$ cat src/rtl/bus_arbiter_2_pkg.sv
// Shared types and constants for the two-host bus arbiter.
// Contents: bus widths, arbiter state enum, request payload struct,
// default watchdog read data, and a state-to-grant helper.
package bus_arbiter_2_pkg;

   localparam int unsigned ADDR_W = 32;
   localparam int unsigned DATA_W = 32;
   localparam int unsigned MASK_W = DATA_W / 8;

   localparam logic [DATA_W-1:0] TIMEOUT_RDATA_DEFAULT = 32'hDEAD_BEEF;

   typedef enum logic [1:0] {
      ARB_IDLE = 2'd0,
      ARB_OWN0 = 2'd1,
      ARB_OWN1 = 2'd2
   } arb_state_e;

   // Host-to-target request payload, muxed as one unit onto the device port
   typedef struct packed {
      logic [ADDR_W-1:0] addr;
      logic [DATA_W-1:0] wdata;
      logic [MASK_W-1:0] wmask;
      logic              wen;
      logic              ren;
   } bus_req_t;

   // One-hot owner encoding for a given state; idle is 2'b00
   function automatic logic [1:0] grant_of(input arb_state_e s);
      logic [1:0] g;
      g = 2'b00;
      case (s)
         ARB_OWN0: g = 2'b01;
         ARB_OWN1: g = 2'b10;
         default:  g = 2'b00;
      endcase
      return g;
   endfunction

endpackage

$ cat src/rtl/bus_arbiter_2_if.sv
// Simple bus link: addr/wdata/wmask/wen/ren from the requester,
// rdata/done back from the responder.
// Modports:
//   master - drives the request (addr, wdata, wmask, wen, ren), sees rdata/done
//   slave  - receives the request, drives rdata/done
interface bus_arbiter_2_if;
   import bus_arbiter_2_pkg::*;

   logic [ADDR_W-1:0] addr;
   logic [DATA_W-1:0] wdata;
   logic [MASK_W-1:0] wmask;
   logic              wen;
   logic              ren;
   logic [DATA_W-1:0] rdata;
   logic              done;

   modport master (
      output addr, wdata, wmask, wen, ren,
      input  rdata, done
   );

   modport slave (
      input  addr, wdata, wmask, wen, ren,
      output rdata, done
   );

endinterface

$ cat src/rtl/bus_arbiter_2_watchdog.sv
// Transaction watchdog: saturating cycle counter with expiry compare.
// Ports:
//   clk, rst  - clock, async active-high reset
//   clr       - hold counter at zero (arbiter idle)
//   en        - count this cycle (owned, no completion yet)
//   expired   - counter has reached TIMEOUT_CYCLES; always 0 when TIMEOUT_CYCLES == 0
module bus_arbiter_2_watchdog #(
   parameter int unsigned TIMEOUT_CYCLES = 0
) (
   input  logic clk,
   input  logic rst,
   input  logic clr,
   input  logic en,
   output logic expired
);

   // Keep at least one bit so a disabled watchdog still elaborates
   localparam int unsigned CNT_W = (TIMEOUT_CYCLES > 0) ? $clog2(TIMEOUT_CYCLES + 1) : 1;
   localparam logic [CNT_W-1:0] LIMIT = CNT_W'(TIMEOUT_CYCLES);

   logic [CNT_W-1:0] count_q;

   // Saturates at LIMIT so a stuck owner can never wrap back below expiry
   always_ff @(posedge clk or posedge rst) begin
      if (rst) begin
         count_q <= '0;
      end else if (clr) begin
         count_q <= '0;
      end else if (en && (count_q != LIMIT)) begin
         count_q <= count_q + CNT_W'(1);
      end
   end

   assign expired = (TIMEOUT_CYCLES != 0) && (count_q == LIMIT);

endmodule

$ cat src/rtl/bus_arbiter_2.sv
// Two-host to one-target bus arbiter with per-transaction grant lock and
// optional watchdog completion of hung transactions.
// Ports:
//   clk, rst  - clock, async active-high reset
//   h0, h1    - host links (slave side): request in, rdata/done out
//   dev       - target link (master side): muxed request out, rdata/done in
//   grant     - registered one-hot owner, 2'b00 when idle
//   timeout   - one-cycle pulse when the watchdog completes a transaction
module bus_arbiter_2
   import bus_arbiter_2_pkg::*;
#(
   parameter bit                FIXED_PRIORITY = 1'b0,
   parameter int unsigned       TIMEOUT_CYCLES = 0,
   parameter logic [DATA_W-1:0] TIMEOUT_RDATA  = TIMEOUT_RDATA_DEFAULT
) (
   input  logic            clk,
   input  logic            rst,
   bus_arbiter_2_if.slave  h0,
   bus_arbiter_2_if.slave  h1,
   bus_arbiter_2_if.master dev,
   output logic [1:0]      grant,
   output logic            timeout
);

   arb_state_e        state_q, state_d;
   logic              last_q, last_d;     // 1: host 1 served most recently
   logic [1:0]        grant_q;
   logic              req0, req1;
   logic              wd_expired;
   logic              owning;
   logic              h0_done_c, h1_done_c, timeout_c;
   logic [DATA_W-1:0] owner_rdata;
   bus_req_t          h0_bus, h1_bus, dev_bus;

   assign req0   = h0.wen | h0.ren;
   assign req1   = h1.wen | h1.ren;
   assign owning = (state_q != ARB_IDLE);

   bus_arbiter_2_watchdog #(
      .TIMEOUT_CYCLES (TIMEOUT_CYCLES)
   ) u_watchdog (
      .clk     (clk),
      .rst     (rst),
      .clr     (!owning),
      .en      (owning && !dev.done),
      .expired (wd_expired)
   );

   // State, last-served and grant registers
   always_ff @(posedge clk or posedge rst) begin
      if (rst) begin
         state_q <= ARB_IDLE;
         last_q  <= 1'b1;
         grant_q <= 2'b00;
      end else begin
         state_q <= state_d;
         last_q  <= last_d;
         grant_q <= grant_of(state_d);
      end
   end

   // Next-state and completion decode; dev_done beats a same-cycle expiry
   always_comb begin
      state_d   = state_q;
      last_d    = last_q;
      h0_done_c = 1'b0;
      h1_done_c = 1'b0;
      timeout_c = 1'b0;
      unique case (state_q)
         ARB_IDLE: begin
            // Host 0 wins alone, under fixed priority, or when host 1 went last
            if (req0 && (!req1 || FIXED_PRIORITY || last_q)) begin
               state_d = ARB_OWN0;
            end else if (req1) begin
               state_d = ARB_OWN1;
            end
         end
         ARB_OWN0: begin
            if (dev.done || wd_expired) begin
               h0_done_c = 1'b1;
               timeout_c = !dev.done;
               last_d    = 1'b0;
               state_d   = ARB_IDLE;
            end
         end
         ARB_OWN1: begin
            if (dev.done || wd_expired) begin
               h1_done_c = 1'b1;
               timeout_c = !dev.done;
               last_d    = 1'b1;
               state_d   = ARB_IDLE;
            end
         end
         default: state_d = ARB_IDLE;
      endcase
   end

   // Request mux on the registered grant, so reset drops dev strobes at once
   assign h0_bus = '{addr: h0.addr, wdata: h0.wdata, wmask: h0.wmask, wen: h0.wen, ren: h0.ren};
   assign h1_bus = '{addr: h1.addr, wdata: h1.wdata, wmask: h1.wmask, wen: h1.wen, ren: h1.ren};

   always_comb begin
      dev_bus = '0;
      unique case (grant_q)
         2'b01:   dev_bus = h0_bus;
         2'b10:   dev_bus = h1_bus;
         default: dev_bus = '0;
      endcase
   end

   assign dev.addr  = dev_bus.addr;
   assign dev.wdata = dev_bus.wdata;
   assign dev.wmask = dev_bus.wmask;
   assign dev.wen   = dev_bus.wen;
   assign dev.ren   = dev_bus.ren;

   // Owner sees target data, or the watchdog pattern on a timed-out completion
   assign owner_rdata = (wd_expired && !dev.done) ? TIMEOUT_RDATA : dev.rdata;

   assign h0.rdata = (state_q == ARB_OWN0) ? owner_rdata : '0;
   assign h1.rdata = (state_q == ARB_OWN1) ? owner_rdata : '0;
   assign h0.done  = h0_done_c;
   assign h1.done  = h1_done_c;

   assign grant   = grant_q;
   assign timeout = timeout_c;

endmodule
$ cat src/flat_wrapper.sv
// flat-port wrapper written by rule: the top's interface ports become plain ports
module bus_arbiter_2_flat import bus_arbiter_2_pkg::*;
#(
   parameter bit                FIXED_PRIORITY = 1'b0,
   parameter int unsigned       TIMEOUT_CYCLES = 0,
   parameter logic [DATA_W-1:0] TIMEOUT_RDATA  = TIMEOUT_RDATA_DEFAULT
)
  (clk, rst, grant, timeout, h0_addr, h0_wdata, h0_wmask, h0_wen, h0_ren, h0_rdata, h0_done, h1_addr, h1_wdata, h1_wmask, h1_wen, h1_ren, h1_rdata, h1_done, dev_addr, dev_wdata, dev_wmask, dev_wen, dev_ren, dev_rdata, dev_done);
  bus_arbiter_2_if h0_i ();
  bus_arbiter_2_if h1_i ();
  bus_arbiter_2_if dev_i ();
  input  logic clk;
  input  logic rst;
  output logic [1:0] grant;
  output logic timeout;
  input wire logic [$bits(h0_i.addr)-1:0] h0_addr;
  input wire logic [$bits(h0_i.wdata)-1:0] h0_wdata;
  input wire logic [$bits(h0_i.wmask)-1:0] h0_wmask;
  input wire logic [$bits(h0_i.wen)-1:0] h0_wen;
  input wire logic [$bits(h0_i.ren)-1:0] h0_ren;
  output wire logic [$bits(h0_i.rdata)-1:0] h0_rdata;
  output wire logic [$bits(h0_i.done)-1:0] h0_done;
  input wire logic [$bits(h1_i.addr)-1:0] h1_addr;
  input wire logic [$bits(h1_i.wdata)-1:0] h1_wdata;
  input wire logic [$bits(h1_i.wmask)-1:0] h1_wmask;
  input wire logic [$bits(h1_i.wen)-1:0] h1_wen;
  input wire logic [$bits(h1_i.ren)-1:0] h1_ren;
  output wire logic [$bits(h1_i.rdata)-1:0] h1_rdata;
  output wire logic [$bits(h1_i.done)-1:0] h1_done;
  output wire logic [$bits(dev_i.addr)-1:0] dev_addr;
  output wire logic [$bits(dev_i.wdata)-1:0] dev_wdata;
  output wire logic [$bits(dev_i.wmask)-1:0] dev_wmask;
  output wire logic [$bits(dev_i.wen)-1:0] dev_wen;
  output wire logic [$bits(dev_i.ren)-1:0] dev_ren;
  input wire logic [$bits(dev_i.rdata)-1:0] dev_rdata;
  input wire logic [$bits(dev_i.done)-1:0] dev_done;
  assign h0_i.addr = h0_addr;
  assign h0_i.wdata = h0_wdata;
  assign h0_i.wmask = h0_wmask;
  assign h0_i.wen = h0_wen;
  assign h0_i.ren = h0_ren;
  assign h0_rdata = h0_i.rdata;
  assign h0_done = h0_i.done;
  assign h1_i.addr = h1_addr;
  assign h1_i.wdata = h1_wdata;
  assign h1_i.wmask = h1_wmask;
  assign h1_i.wen = h1_wen;
  assign h1_i.ren = h1_ren;
  assign h1_rdata = h1_i.rdata;
  assign h1_done = h1_i.done;
  assign dev_addr = dev_i.addr;
  assign dev_wdata = dev_i.wdata;
  assign dev_wmask = dev_i.wmask;
  assign dev_wen = dev_i.wen;
  assign dev_ren = dev_i.ren;
  assign dev_i.rdata = dev_rdata;
  assign dev_i.done = dev_done;
  bus_arbiter_2 #(.FIXED_PRIORITY(FIXED_PRIORITY), .TIMEOUT_CYCLES(TIMEOUT_CYCLES), .TIMEOUT_RDATA(TIMEOUT_RDATA)) u_core (.clk(clk), .rst(rst), .h0(h0_i), .h1(h1_i), .dev(dev_i), .grant(grant), .timeout(timeout));
endmodule
$ cat config.mk
export PLATFORM = ihp-sg13g2
export DESIGN_NAME = bus_arbiter_2_flat
export DESIGN_NICKNAME = d
export VERILOG_FILES = /design/src/rtl/bus_arbiter_2_pkg.sv /design/src/rtl/bus_arbiter_2_if.sv /design/src/rtl/bus_arbiter_2_watchdog.sv /design/src/rtl/bus_arbiter_2.sv /design/src/flat_wrapper.sv
export SDC_FILE = /design/constraint.sdc
export NUM_CORES = 1
export LEC_CHECK = 0
export BUFFER_PORTS_ARGS = -buffer_cell sg13g2_buf_2
export CAP_MARGIN = 20
export CORE_MARGIN = 24
export CORE_UTILIZATION = 30
export CTS_CLUSTER_DIAMETER = 100
export DETAILED_ROUTE_END_ITERATION = 16
export PLACE_DENSITY = 0.95
export SLEW_MARGIN = 20
export SYNTH_ARGS = -nofsm -noshare
export SYNTH_HDL_FRONTEND = slang
export SYNTH_SLANG_ARGS = --single-unit
$ cat constraint.sdc
create_clock -name clk -period 2.5 [get_ports clk]
set_input_delay 0.125 -clock clk [delete_from_list [all_inputs] [get_ports clk]]
set_output_delay 0.125 -clock clk [all_outputs]
set_load 0.03 [all_outputs]
==> results, run 1 <==
- The run finished with clean final reports.
- The sequential cells in the finished layout cover a total of 147.0 um^2.
- The die is approximately 140 um wide.
- Derived from the worst setup path, the maximum achievable clock frequency is about 600 MHz.
- Setup slack closes at 0.8653 ns.
- Global routing used 12.06% of the available tracks.
- The max-slew violation count is 0.
- The number of clock buffers added by TritonCTS is 3.
- For this run the aggregate overflow at the end of global routing stands at 0.
- The top cell type by area accounts for 32.06% of the synthesized area.
- The element type at the critical path end is an output pin.
- The slowest cell on the critical path is sg13g2_dfrbpq_1.
- After synthesis, the largest family of logic cells by area is compound AO/OA/AOI/OAI gates.
- The number of cells on the worst reg-to-reg path is 5.
- The synthesis-stage register bit count is 3.
- After legalization and detailed placement, the total HPWL measured 16790 um.
- Setup repair after global routing left no endpoint under its margin.
- For this run, the number of Yosys warnings is 1.
- The post-CTS setup buffer count is 0.
- The cell area that synthesis handed to floorplanning was 2371 um^2.
- After detailed routing, the number of vias per cell comes to ~4.9.
- The clock root buffer master is sg13g2_buf_4.
- Along the worst hold path, the cell count comes to 2.
- In this run the critical register-to-register path is launched from u_core.grant[1].
- The height of the die is 136.9 um.
- The count of buffers added on input and output ports is 312.
- In the final design database the tool counted 751 nets.
- After clock tree synthesis, the clock-pin slew on the worst setup and hold paths is 0.03 ns.
- The average footprint of a synthesized cell is 9.448 um^2.
- The final number of setup-violating endpoints is 0.
- The maximum number of pins on one net before global-route repair is 9.
- In this run the critical register-to-register path is captured at u_core.grant[1].
- The total number of H-tree levels is 1.
- The initial antenna violation count was 0.
- The mux cell area share after synthesis is 0%.
- TritonCTS built the clock tree.
- Before CTS, the worst setup slack after placement is 1.042 ns.
- The DRC violations left is 0.
- Dividing the detail-routed wire length by the instance count gives 31.23 um.
- The area of the multi-input gates is 1495 um^2.
- The number of hold violations in the final report came to 0.
- The number of filler cells placed in the layout is 390.
- 0 antenna diodes ended up in the layout.
- The sort of element at the start of the critical path is a register.
- The growth of design area from synthesis to finish is 117.3%.
- The initial standard-cell utilization of the core is 32.11%.
- The origin of the worst min-delay path is dev_done.
- Synthesis instantiated 17 different standard cells from the library.
- The endpoint arrival time on the critical path is ~1.5 ns.
- For this run, the detailed router's first-pass iteration total came to 4.
- The die outline area is 18740 um^2.
- The number of top-level pins is 314.
- Row generation in the floorplan step produced 22 rows.
- After Yosys synthesis, XOR and XNOR cells account for 0% of the synthesized area.
- The endpoint required time on the critical path is 2.38 ns.
- The clock skew after layout is 0.002133 ns.
- The max-fanout violation count is 0.
- The worst setup path is of the register to output pin kind.
- The remaining max-slew budget at the tightest pin is 92.89%.
- The clock insertion delay at the later pin of the skew report is 0.15 ns.
- The post-synthesis net count is about 430.
- The violation count after the first detailed-route iteration is between 200 and 250.
- The worst vdd rail ir drop is 7.054 mV.
- For this floorplan the total number of well-tap instances is 0.
- The tree built by TritonCTS fans out to 3 sinks.
- The analysis attributes to cell leakage a power of 186.5 nW.
- The number of global-route vias before repair is 2685.
- Of all nets on the critical path, the largest fanout is 8.
- The tool flagged a number of max-cap violations equal to 0.
- In this design, the critical path's most frequently occurring cell is sg13g2_buf_1.
- The total power density per cell area is roughly 430 nW/um^2.
- The share of layout cells above drive strength 1 is around 55%.
- Wires add up to 17960 um.
- Synthesis handed over a netlist of between 200 and 300 instances.
- The worst-case clock buffer depth is 2.
- The floorplan step defined a core boundary enclosing between 7000 and 8000 um^2.
- The setup slack of the most critical reg-to-reg path is 1.58 ns.
- Sequential cells were found to cover 6.204% of the synthesized design area.
- The first-pass GRT wire length is 24210 um.
- Detailed routing inserted a total of 2845 vias.
- The worst-margin pin slew is 0.1784 ns.
- The final antenna-violating net count is 0.
- After clock tree synthesis, the repair step resized 0 gates.
- The signal on the critical path passes through nor2b_1, buf_1, buf_1, buf_1, buf_1, a22oi_1, inv_1, buf_2.
- The number of hold buffers added after CTS was 0.
- Yosys reports a chip area of 2369 um^2.
- The clock period minus worst slack is 1.635 ns.
- The cell type contributing the most total cell area after synthesis is sg13g2_a22oi_1.
- The synthesized-area fraction occupied by ao, oa, aoi and oai cells is 34.74%.
- The final-layout setup total negative slack is 0 ns.
- On the worst path, the slowest cell contributes a delay of 0.23 ns.
- The kind of path behind the tightest hold check is input pin to register.
- After layout, the worst path uses 65.39% of the clock period.
- The simple-gate share of the synthesized area is 28.26%.
- The final weighted congestion in routability-driven placement is 0.6497.
- For hold timing, the worst endpoint is u_core.grant[0].
- By area the synthesized netlist is led by sg13g2_a22oi_1 32%, sg13g2_and2_1 25%, sg13g2_inv_1 17%, sg13g2_buf_8 8.0%, sg13g2_dfrbpq_1 6.2%.
[per-stage QoR]
step,cells,area (um^2),utilization [%],power (mW),hold slack (ns)
finish,575,5153,69.78,2.233,0.1603
global route,575,5153,69.78,2.370,0.1513
detailed placement,571,5104,69.12,2.165,0.3143
CTS,575,5153,69.78,2.232,0.1518
floorplan,251,2371,-,1.479,0.2064
global placement,571,5104,69.12,2.110,0.2983
[layer usage]
metal	vias up	wire length [um]	GRT usage, %
Metal1	1456	-	-
Metal2	1280	8471	28.12
Metal3	109	8926	20.85
Metal4	0	559	0
Metal5	-	0	0
[critical path, delay by kind of cell, from the launching register on]
family                 cells  cell delay [ns]
flip-flops                 1             0.23
AND/OR/NAND/NOR            1             0.14
buffers and inverters      6             0.89
AO/OA/AOI/OAI              1             0.10
[cell usage after synthesis]
master and n:
sg13g2_dfrbpq_1 3, sg13g2_nand2b_1 1, sg13g2_and2_1 65, sg13g2_nor2b_2 1, sg13g2_a22oi_1 70, sg13g2_buf_8 8, sg13g2_nand3_1 1, sg13g2_nor2b_1 2
sg13g2_o21ai_1 6, sg13g2_buf_1 2, sg13g2_nor2_1 2, sg13g2_inv_1 72, sg13g2_or2_1 1, sg13g2_a21oi_1 1, sg13g2_nand2_1 1, sg13g2_buf_2 14
sg13g2_tielo 1
[state kept, by name, summed over array words and instances (netlist names)]
| signal | flops |
|---|---|
| u_core.grant | 2 |
| u_core.last_q | 1 |
[cell usage in the layout (no fill, tap or decap)]
cell type / count
sg13g2_a22oi_1: 70
sg13g2_buf_1: 32
sg13g2_o21ai_1: 6
sg13g2_buf_4: 3
sg13g2_nor2_1: 2
sg13g2_nor2b_2: 1
sg13g2_nand2_1: 1
sg13g2_nand2b_1: 1
sg13g2_or2_1: 1
sg13g2_buf_2: 312
sg13g2_nor2b_1: 2
sg13g2_dfrbpq_1: 3
sg13g2_inv_1: 73
sg13g2_tielo: 1
sg13g2_a21oi_1: 1
sg13g2_nand3_1: 1
sg13g2_and2_1: 65
[worst max-delay path by stage]
stage                     from            to  slack, ns  cells past startpoint
2_1_floorplan  u_core.grant[0]   dev_addr[0]       1.50                      5
3_3_place_gp   u_core.grant[1]  dev_addr[13]       1.12                      8
3_5_place_dp   u_core.grant[1]  dev_addr[13]       1.04                      8
4_1_cts        u_core.grant[1]  dev_addr[13]       0.87                      8
5_1_grt        u_core.grant[1]  dev_addr[13]       0.73                      8
6_report       u_core.grant[1]  dev_addr[13]       0.87                      8
[power by group]
group | internal (mW) | switching [mW]
logic | 0.708 | 1.35
registers | 0.0940 | 0.0180
clock network | 0.0447 | 0.0181
[cell type report]
type | instances | area share, %
Clock buffer | 3 | 0.8451
Clock inverter | 1 | 0.1056
Inverter | 72 | 7.606
Multi-Input combinational cell | 151 | 29.01
Sequential cell | 3 | 2.852
Tie cell | 1 | 0.1408
Timing Repair Buffer | 344 | 59.44
[logic make-up (layout without fill, tap and decap cells)]
logic type,Yosys count,in the layout
other cells,1,1
buf+inv,96,420
compound gates,77,77
simple gates,74,74
flops,3,3
No activity file was read; power rests on OpenSTA's default activity.
==> inputs of run 2 (changes only) <==
--- a/config.mk
+++ b/config.mk
@@ -8,7 +8,7 @@
 export BUFFER_PORTS_ARGS = -buffer_cell sg13g2_buf_2
 export CAP_MARGIN = 20
 export CORE_MARGIN = 24
-export CORE_UTILIZATION = 30
+export CORE_UTILIZATION = 28
 export CTS_CLUSTER_DIAMETER = 100
 export DETAILED_ROUTE_END_ITERATION = 16
 export PLACE_DENSITY = 0.95
==> constraint.sdc (replaced) <==
create_clock -name clk -period 1.6 [get_ports clk]
set_input_delay 0.08 -clock clk [delete_from_list [all_inputs] [get_ports clk]]
set_output_delay 0.08 -clock clk [all_outputs]
set_load 0.03 [all_outputs]
==> run 2 against run 1 <==
Compared with the run above:
- cell count is 1.4% higher
- non-clock buffer count is 8 higher
- via count is 2.7% higher
- power is 60% higher
- first-iteration DRC count is 38% higher
- highest routed layer is now Metal5
==> results, run 2 (synthesized netlist as in run 1, its figures left out) <==
- The number of hold violations in the final report is 0.
- In this run the cell area measured after placement is 5211 um^2.
- The layer flagged by global routing as most heavily used is Metal2.
- The number of well taps is 0.
- Setup repair after global routing left no endpoint under its margin.
- In this run the worst hold path is classified as input pin to register.
- Clock latency on the worst-skew pair, taken at its later pin, is 0.16 ns.
- Of the total power, the share spent switching nets is between 60% and 70%.
- The post-cts sizing count is 0.
- Summed over all nets, the switching power comes to 2.170 mW.
- The layout net count is 759.
- The number of buffers and inverters on the critical path is 4.
- Summed over all nets, wire length on Metal4 after detailed routing comes to 927 um.
- The type of the worst setup path is register to output pin.
- The clock passes through at most 2 buffers.
- The number of core rows is 23.
- For this run, the detailed router's first-pass iteration total came to 5.
- The die is 140.0 um wide.
- The total routing usage reported by global routing is around 11%.
- The largest stage delay on the critical path is 0.37 ns.
- The number of flip-flops under the largest register name is 2.
- The final antenna-violating net count is 0.
- The critical path's top delay family is buffers and inverters.
- The first-pass GRT wire length is approximately 23000 um.
- The part of the total power dissipated in sequential elements is 4.9%.
- The clock skew after layout is 0.003494 ns.
- The post-CTS setup buffer count is 0.
- The root buffer cell chosen for the clock tree is sg13g2_buf_4.
- The worst setup path is captured at an output pin.
- The total number of vias is 2923.
- The endpoint arrival time on the critical path is between 1 and 1.5 ns.
- Including well taps, the total number of placed cells is 579.
- The routed length per placed instance is 30.41 um.
- The design draws 3.584 mW.
- The height of the die is 140.0 um.
- The routed design uses 8716 um of Metal3 wire.
- Detailed placement finished with a half-perimeter wire length of 16350 um.
- In this run, the clock network consumes approximately 2.7% of the power.
- The clock period minus worst slack is about 1.4 ns.
- Buffers inserted during clock tree synthesis total 3.
- The final number of setup-violating endpoints is 0.
- The total detailed-routing wirelength is around 18000 um.
- In this run, post-CTS hold repair placed 0 buffers.
- The slowest stage of the critical path is the sg13g2_nor2b_1 cell.
- The final-layout worst hold slack is 0.09815 ns.
- In the layout the commonest cells are 321 x sg13g2_buf_2, 73 x sg13g2_inv_1, 70 x sg13g2_a22oi_1.
- The final non-filler cell area is between 5000 and 6000 um^2.
- The number of top-level pins is 314.
- The growth of design area from synthesis to finish is 121.8%.
- The number of sinks driven by the clock tree is 3.
- Across the run, the number of max-cap violations was 0.
- The final weighted congestion in routability-driven placement is approximately 0.66.
- The floorplan step defined a die boundary enclosing 19610 um^2.
- The period utilization is 88.59%.
- At the worst endpoint, the required time is 1.52 ns.
- VDD sags by at most 7.156 mV.
- The internal power of the cells is 1.414 mW.
- For this design the static power due to leakage is 217.1 nW.
- The number of global-route vias before repair came to roughly 2.8k.
- Global routing used 0.3536% of the available Metal4 tracks.
- The max-slew violation count came to 0.
- The remaining max-slew budget at the tightest pin is approximately 85%.
- The area of the placeable core is 7971 um^2.
- For the pin with the worst max-slew slack, the measured transition is 0.3874 ns.
- In the global route stage, Metal3 resource usage came out at approximately 19%.
- The length of routed wiring on Metal2 is 8051 um.
- In this run, the number of DRC markers left after iteration 0 of detailed routing was ~290.
- The maximum fanout count along the critical path is 8.
- The run finished with clean final reports.
- Power spread over the standard cell area amounts to 681.3 nW/um^2.
- The DRC violations left is 0.
- The final-layout setup total negative slack is 0 ns.
- Buffers placed on the I/O ports in this run total between 300 and 400.
- The initial antenna violation count is 0.
- The number of standard cells in the final layout excluding fillers is between 500 and 600.
- CTS built an H-tree with a depth of 1.
- The initial standard-cell utilization of the core is 29.75%.
- The filler cells instantiated in the layout total ~440.
- The worst setup path is launched from a register.
- For this run, global-route usage on Metal2 was measured as 26.40%.
- Combinational cells account for between 90% and 100% of the total power.
- The final global-route overflow total is 0.
- The max-fanout violation count is 0.
- The clock tree from TritonCTS is built.
- For this run, the top clock speed supported by timing is around 710 MHz.
- Entering global routing, the biggest net connects 9 pins.
- Leaving out fill and tap cells, the most frequent cell in the layout is sg13g2_buf_2.
- The via-per-instance ratio is 5.014.
- The clock edge transition at the registers on the reported setup and hold paths is 0.03 ns.
- The share of layout cells above drive strength 1 is about 56%.
- The total inserted antenna cells is 0.
- The critical path goes through nor2b_1, buf_8, buf_1, a22oi_1, inv_1, buf_2.
==> run 2: cell types whose count changed in the layout (fill, tap and decap cells not counted), sizes merged <==
cell	delta
buf	+8
==> run 2: layout make-up <==
cell class / instances / area, um^2 / area share (%)
clock inverter: 1 / 5.443 / 0.1035
timing repair buffer: 352 / 3170 / 60.26
inverter: 72 / 391.9 / 7.451
clock buffer: 3 / 43.55 / 0.8279
tie: 1 / 7.258 / 0.1380
multi-input combinational: 151 / 1495 / 28.42
sequential: 3 / 147.0 / 2.794
==> run 2: final timing paths <==
check                                  end  slack [ns]  cells after the start            start
min reg2reg                  u_core.last_q        0.35                      2    u_core.last_q
min                        u_core.grant[0]         0.1                      2         dev_done
max                          dev_wdata[19]        0.18                      6  u_core.grant[1]
min in group asynchronous  u_core.grant[0]        0.17                      2              rst
max in group asynchronous  u_core.grant[1]        1.40                      2              rst
max reg2reg                u_core.grant[1]        0.56                      4  u_core.grant[1]
==> run 2: power by group through the flow <==
| stage | registers [mW] | clock network (mW) | logic [mW] |
|---|---|---|---|
| after CTS | 0.174 | 0.0984 | 3.31 |
| after global placement | 0.171 | 0 | 3.23 |
| after floorplan | 0.188 | 0 | 2.12 |
| final | 0.175 | 0.0980 | 3.31 |
| after global routing | 0.180 | 0.101 | 3.52 |
| after detailed placement | 0.174 | 0 | 3.30 |
==> run 2: through the flow <==
stage | utilization (%) | setup slack, ns
after global placement | 65.38 | 0.3725
final | 65.99 | 0.1825
after CTS | 65.99 | 0.1557
after global routing | 65.99 | 0.03785
after detailed placement | 65.38 | 0.3255
after floorplan | - | 0.6427
==> run 2: routing by layer <==
| layer | up-vias | part of all wire, % |
|---|---|---|
| Metal1 | 1472 | - |
| Metal2 | 1317 | 45 |
| Metal3 | 132 | 49 |
| Metal4 | 2 | 5.2 |
| Metal5 | - | 0.18 |
==> inputs of run 3 (changes only) <==
--- a/config.mk
+++ b/config.mk
@@ -11,6 +11,7 @@
 export CORE_UTILIZATION = 28
 export CTS_CLUSTER_DIAMETER = 100
 export DETAILED_ROUTE_END_ITERATION = 16
+export MAX_ROUTING_LAYER = Metal4
 export PLACE_DENSITY = 0.95
 export SLEW_MARGIN = 20
 export SYNTH_ARGS = -nofsm -noshare
==> run 3 against run 2 <==
Compared with the run above:
- worst hold slack hardly changed
- clock-buffer cell count stayed put
- register-to-register slack hardly changed
- clock power is 0.8% lower
- die area stayed put
- combinational power hardly changed
- sequential power hardly changed
- first-iteration DRC count is 14% lower
- utilization stayed put
- global-route usage is 4.4 points higher
- cell count stayed put
- power hardly changed
- critical endpoint is now dev_addr[2]
==> results, run 3 (synthesized netlist as in run 1, its figures left out) <==
- The flow ran to the end, and the final reports show no timing, DRC or antenna violations.
- Input and output buffers added on the ports amount to approximately 310.
- The maximum fanout count along the critical path is 8.
- The share of layout cells above drive strength 1 is 56.09%.
- The final standard cell utilization of the core is 65.99%.
- The initial standard-cell utilization of the core is between 20% and 30%.
- In this run the count of I/O pins placed on the die edge is about 310.
- Buffers added to address setup during post-CTS repair amount to 0.
- The first routing iteration left between 200 and 300 violations.
- Data on the critical path is required at its endpoint by about 1.5 ns.
- In this run the number of H-tree levels came out at 1.
- Static timing analysis puts the maximum clock frequency at about 700 MHz.
- The number of well taps is 0.
- The max-capacitance violation count is 0.
- The worst-case clock buffer depth is 2.
- The worst setup path is of the register to output pin kind.
- The via-per-instance ratio is 5.027.
- The number of sinks driven by the clock tree is 3.
- The repair_antennas step left the layout with diodes totalling 0.
- The cell sitting at the root of the clock tree is a sg13g2_buf_4.
- The clock period minus worst slack is 1.426 ns.
- Power spread over the standard cell area amounts to 681.9 nW/um^2.
- The critical path goes through nor2b_1, buf_8, buf_1, a22oi_1, inv_1, buf_2.
- For this design, the slowest cell found on the critical path is sg13g2_nor2b_1.
- Across all register-to-register paths, the minimum setup slack is ~0.56 ns.
- The post-layout total power is between 3 and 4 mW.
- The worst pin sits at a relative slew slack of 84.38%.
- The element type at the critical path end is an output pin.
- The wire-length estimate of the detail-placed layout is 16350 um.
- The die outline area is 19610 um^2.
- For the pin with the worst max-slew slack, the measured transition is 0.3917 ns.
- The finished layout holds ~580 standard cells, fillers aside.
- Before antenna repair, the detailed router went through 4 iterations.
- The endpoint arrival time on the critical path is 1.35 ns.
- The end point of the critical path is dev_addr[2].
- Setup violations remaining at the end of the flow were counted as 0.
- Clock-pin slew was measured on the worst setup and hold paths at 0.03 ns.
- The initialized floorplan defines 23 standard-cell rows.
- The launch point of the critical path is u_core.grant[1].
- The congestion estimate from routability-driven global placement came to 0.8387.
- The total routing usage reported by global routing is around 16%.
- The height of the die is 140.0 um.
- The DRC violations left is 0.
- The max-slew violation count is 0.
- In this run the static leakage power is 217.1 nW.
- In this run the standard cell core region covers 7971 um^2.
- The initial antenna violation count is 0.
- Once placement completed, the tool counted placed cells totaling 579.
- The number of hold violations in the final report was 0.
- Measured in cells, the most critical reg-to-reg path has a length of 4.
- The min-delay analysis places its worst path in the category input pin to register.
- The sort of element at the start of the critical path is a register.
- IR analysis of the VDD net gives a maximum drop of 7.207 mV.
- The post-cts sizing count is 0.
- The destination of the worst register-to-register timing path is u_core.grant[1].
- The number of clock buffers inserted by TritonCTS is 3.
- The critical path's top delay family is buffers and inverters.
- The routed length per placed instance is 30.43 um.
- For this run, the post-layout net count is ~760.
- The register with the most flip-flops in the layout has 2 of them.
- TritonCTS built the clock tree.
- In the layout the commonest cells are 321 x sg13g2_buf_2, 73 x sg13g2_inv_1, 70 x sg13g2_a22oi_1.
- The clock insertion delay at the later pin of the skew report is 0.15 ns.
- The max-fanout violation count is 0.
- The first-pass GRT wire length is ~23000 um.
- The cell depth of the worst setup path is 6.
- After layout, the worst path uses 89.12% of the clock period.
- The final global-route overflow total is 0.
- The total number of vias is around 2.9k.
- The floorplan die width is 140.0 um.
- The number of global-route vias before repair is roughly 2.8k.
- For the final database, setup skew stands at 0.002774 ns.
- Setup repair after global routing left no endpoint under its margin.
- The total detailed-routing wirelength is roughly 18000 um.
- The final non-filler cell area is 5260 um^2.
- The number of buffers and inverters on the critical path is 4.
- The maximum number of pins on one net before global-route repair is 9.
- The cell area after placement is 5211 um^2.
- For this design, the CTS-stage hold fixing added 0 buffers.
- The largest stage delay on the critical path is between 0.3 and 0.4 ns.
- The area growth from synthesis to layout is 121.8%.
- The final antenna-violating net count is 0.
- Adding up every negative setup slack in the final design gives 0 ns.
- The most common cell after layout, fill and taps aside is sg13g2_buf_2.
- The startpoint of the worst-slack reg-to-reg timing path is u_core.grant[1].
run 3: cell counts in the layout (fill, tap and decap cells not counted):
No cell type changed its count.
run 3: how the worst min path moves through the flow:
stage | start | to | cells past startpoint
after floorplan | dev_done | u_core.grant[0] | 1
after global placement | dev_done | u_core.grant[0] | 2
after detailed placement | dev_done | u_core.grant[0] | 2
after CTS | dev_done | u_core.grant[0] | 2
after global routing | dev_done | u_core.grant[0] | 2
final | dev_done | u_core.grant[0] | 2
run 3: power breakdown:
group	total, mW	switching [mW]	internal [mW]
Sequential	0.175	0.0283	0.147
Combinational	3.31	2.12	1.20
Clock	0.0972	0.0272	0.0699
run 3: worst reg2reg max path, stage delays in order, from the launching register on:
cell and delay [ns]:
sg13g2_dfrbpq_1 0.23, sg13g2_nor2b_1 0.37, sg13g2_buf_1 0.20, sg13g2_nand2_1 0.07
sg13g2_o21ai_1 0.04
run 3: cell type report:
class,count,area (um^2)
fillers,436,2711
inverters,72,391.9
clock buffers,3,43.55
flip-flops and latches,3,147.0
tie cells,1,7.258
repair buffers,352,3170
clock inverters,1,5.443
multi-input cells,151,1495
run 3: through the flow:
step / hold slack, ns / setup WS, ns
global placement: 0.2515 / 0.3725
finish: 0.09808 / 0.1741
CTS: 0.09369 / 0.1557
detailed placement: 0.2569 / 0.3255
floorplan: 0.1614 / 0.6427
global route: 0.09747 / 0.03714
run 3: metal layers:
| metal | GRT usage [%] | up-vias | routed length [um] |
|---|---|---|---|
| Metal5 | - | - | 0 |
| Metal4 | 0.4008 | 0 | 862 |
| Metal3 | 19.41 | 136 | 8757 |
| Metal2 | 26.38 | 1322 | 8120 |
| Metal1 | - | 1473 | - |
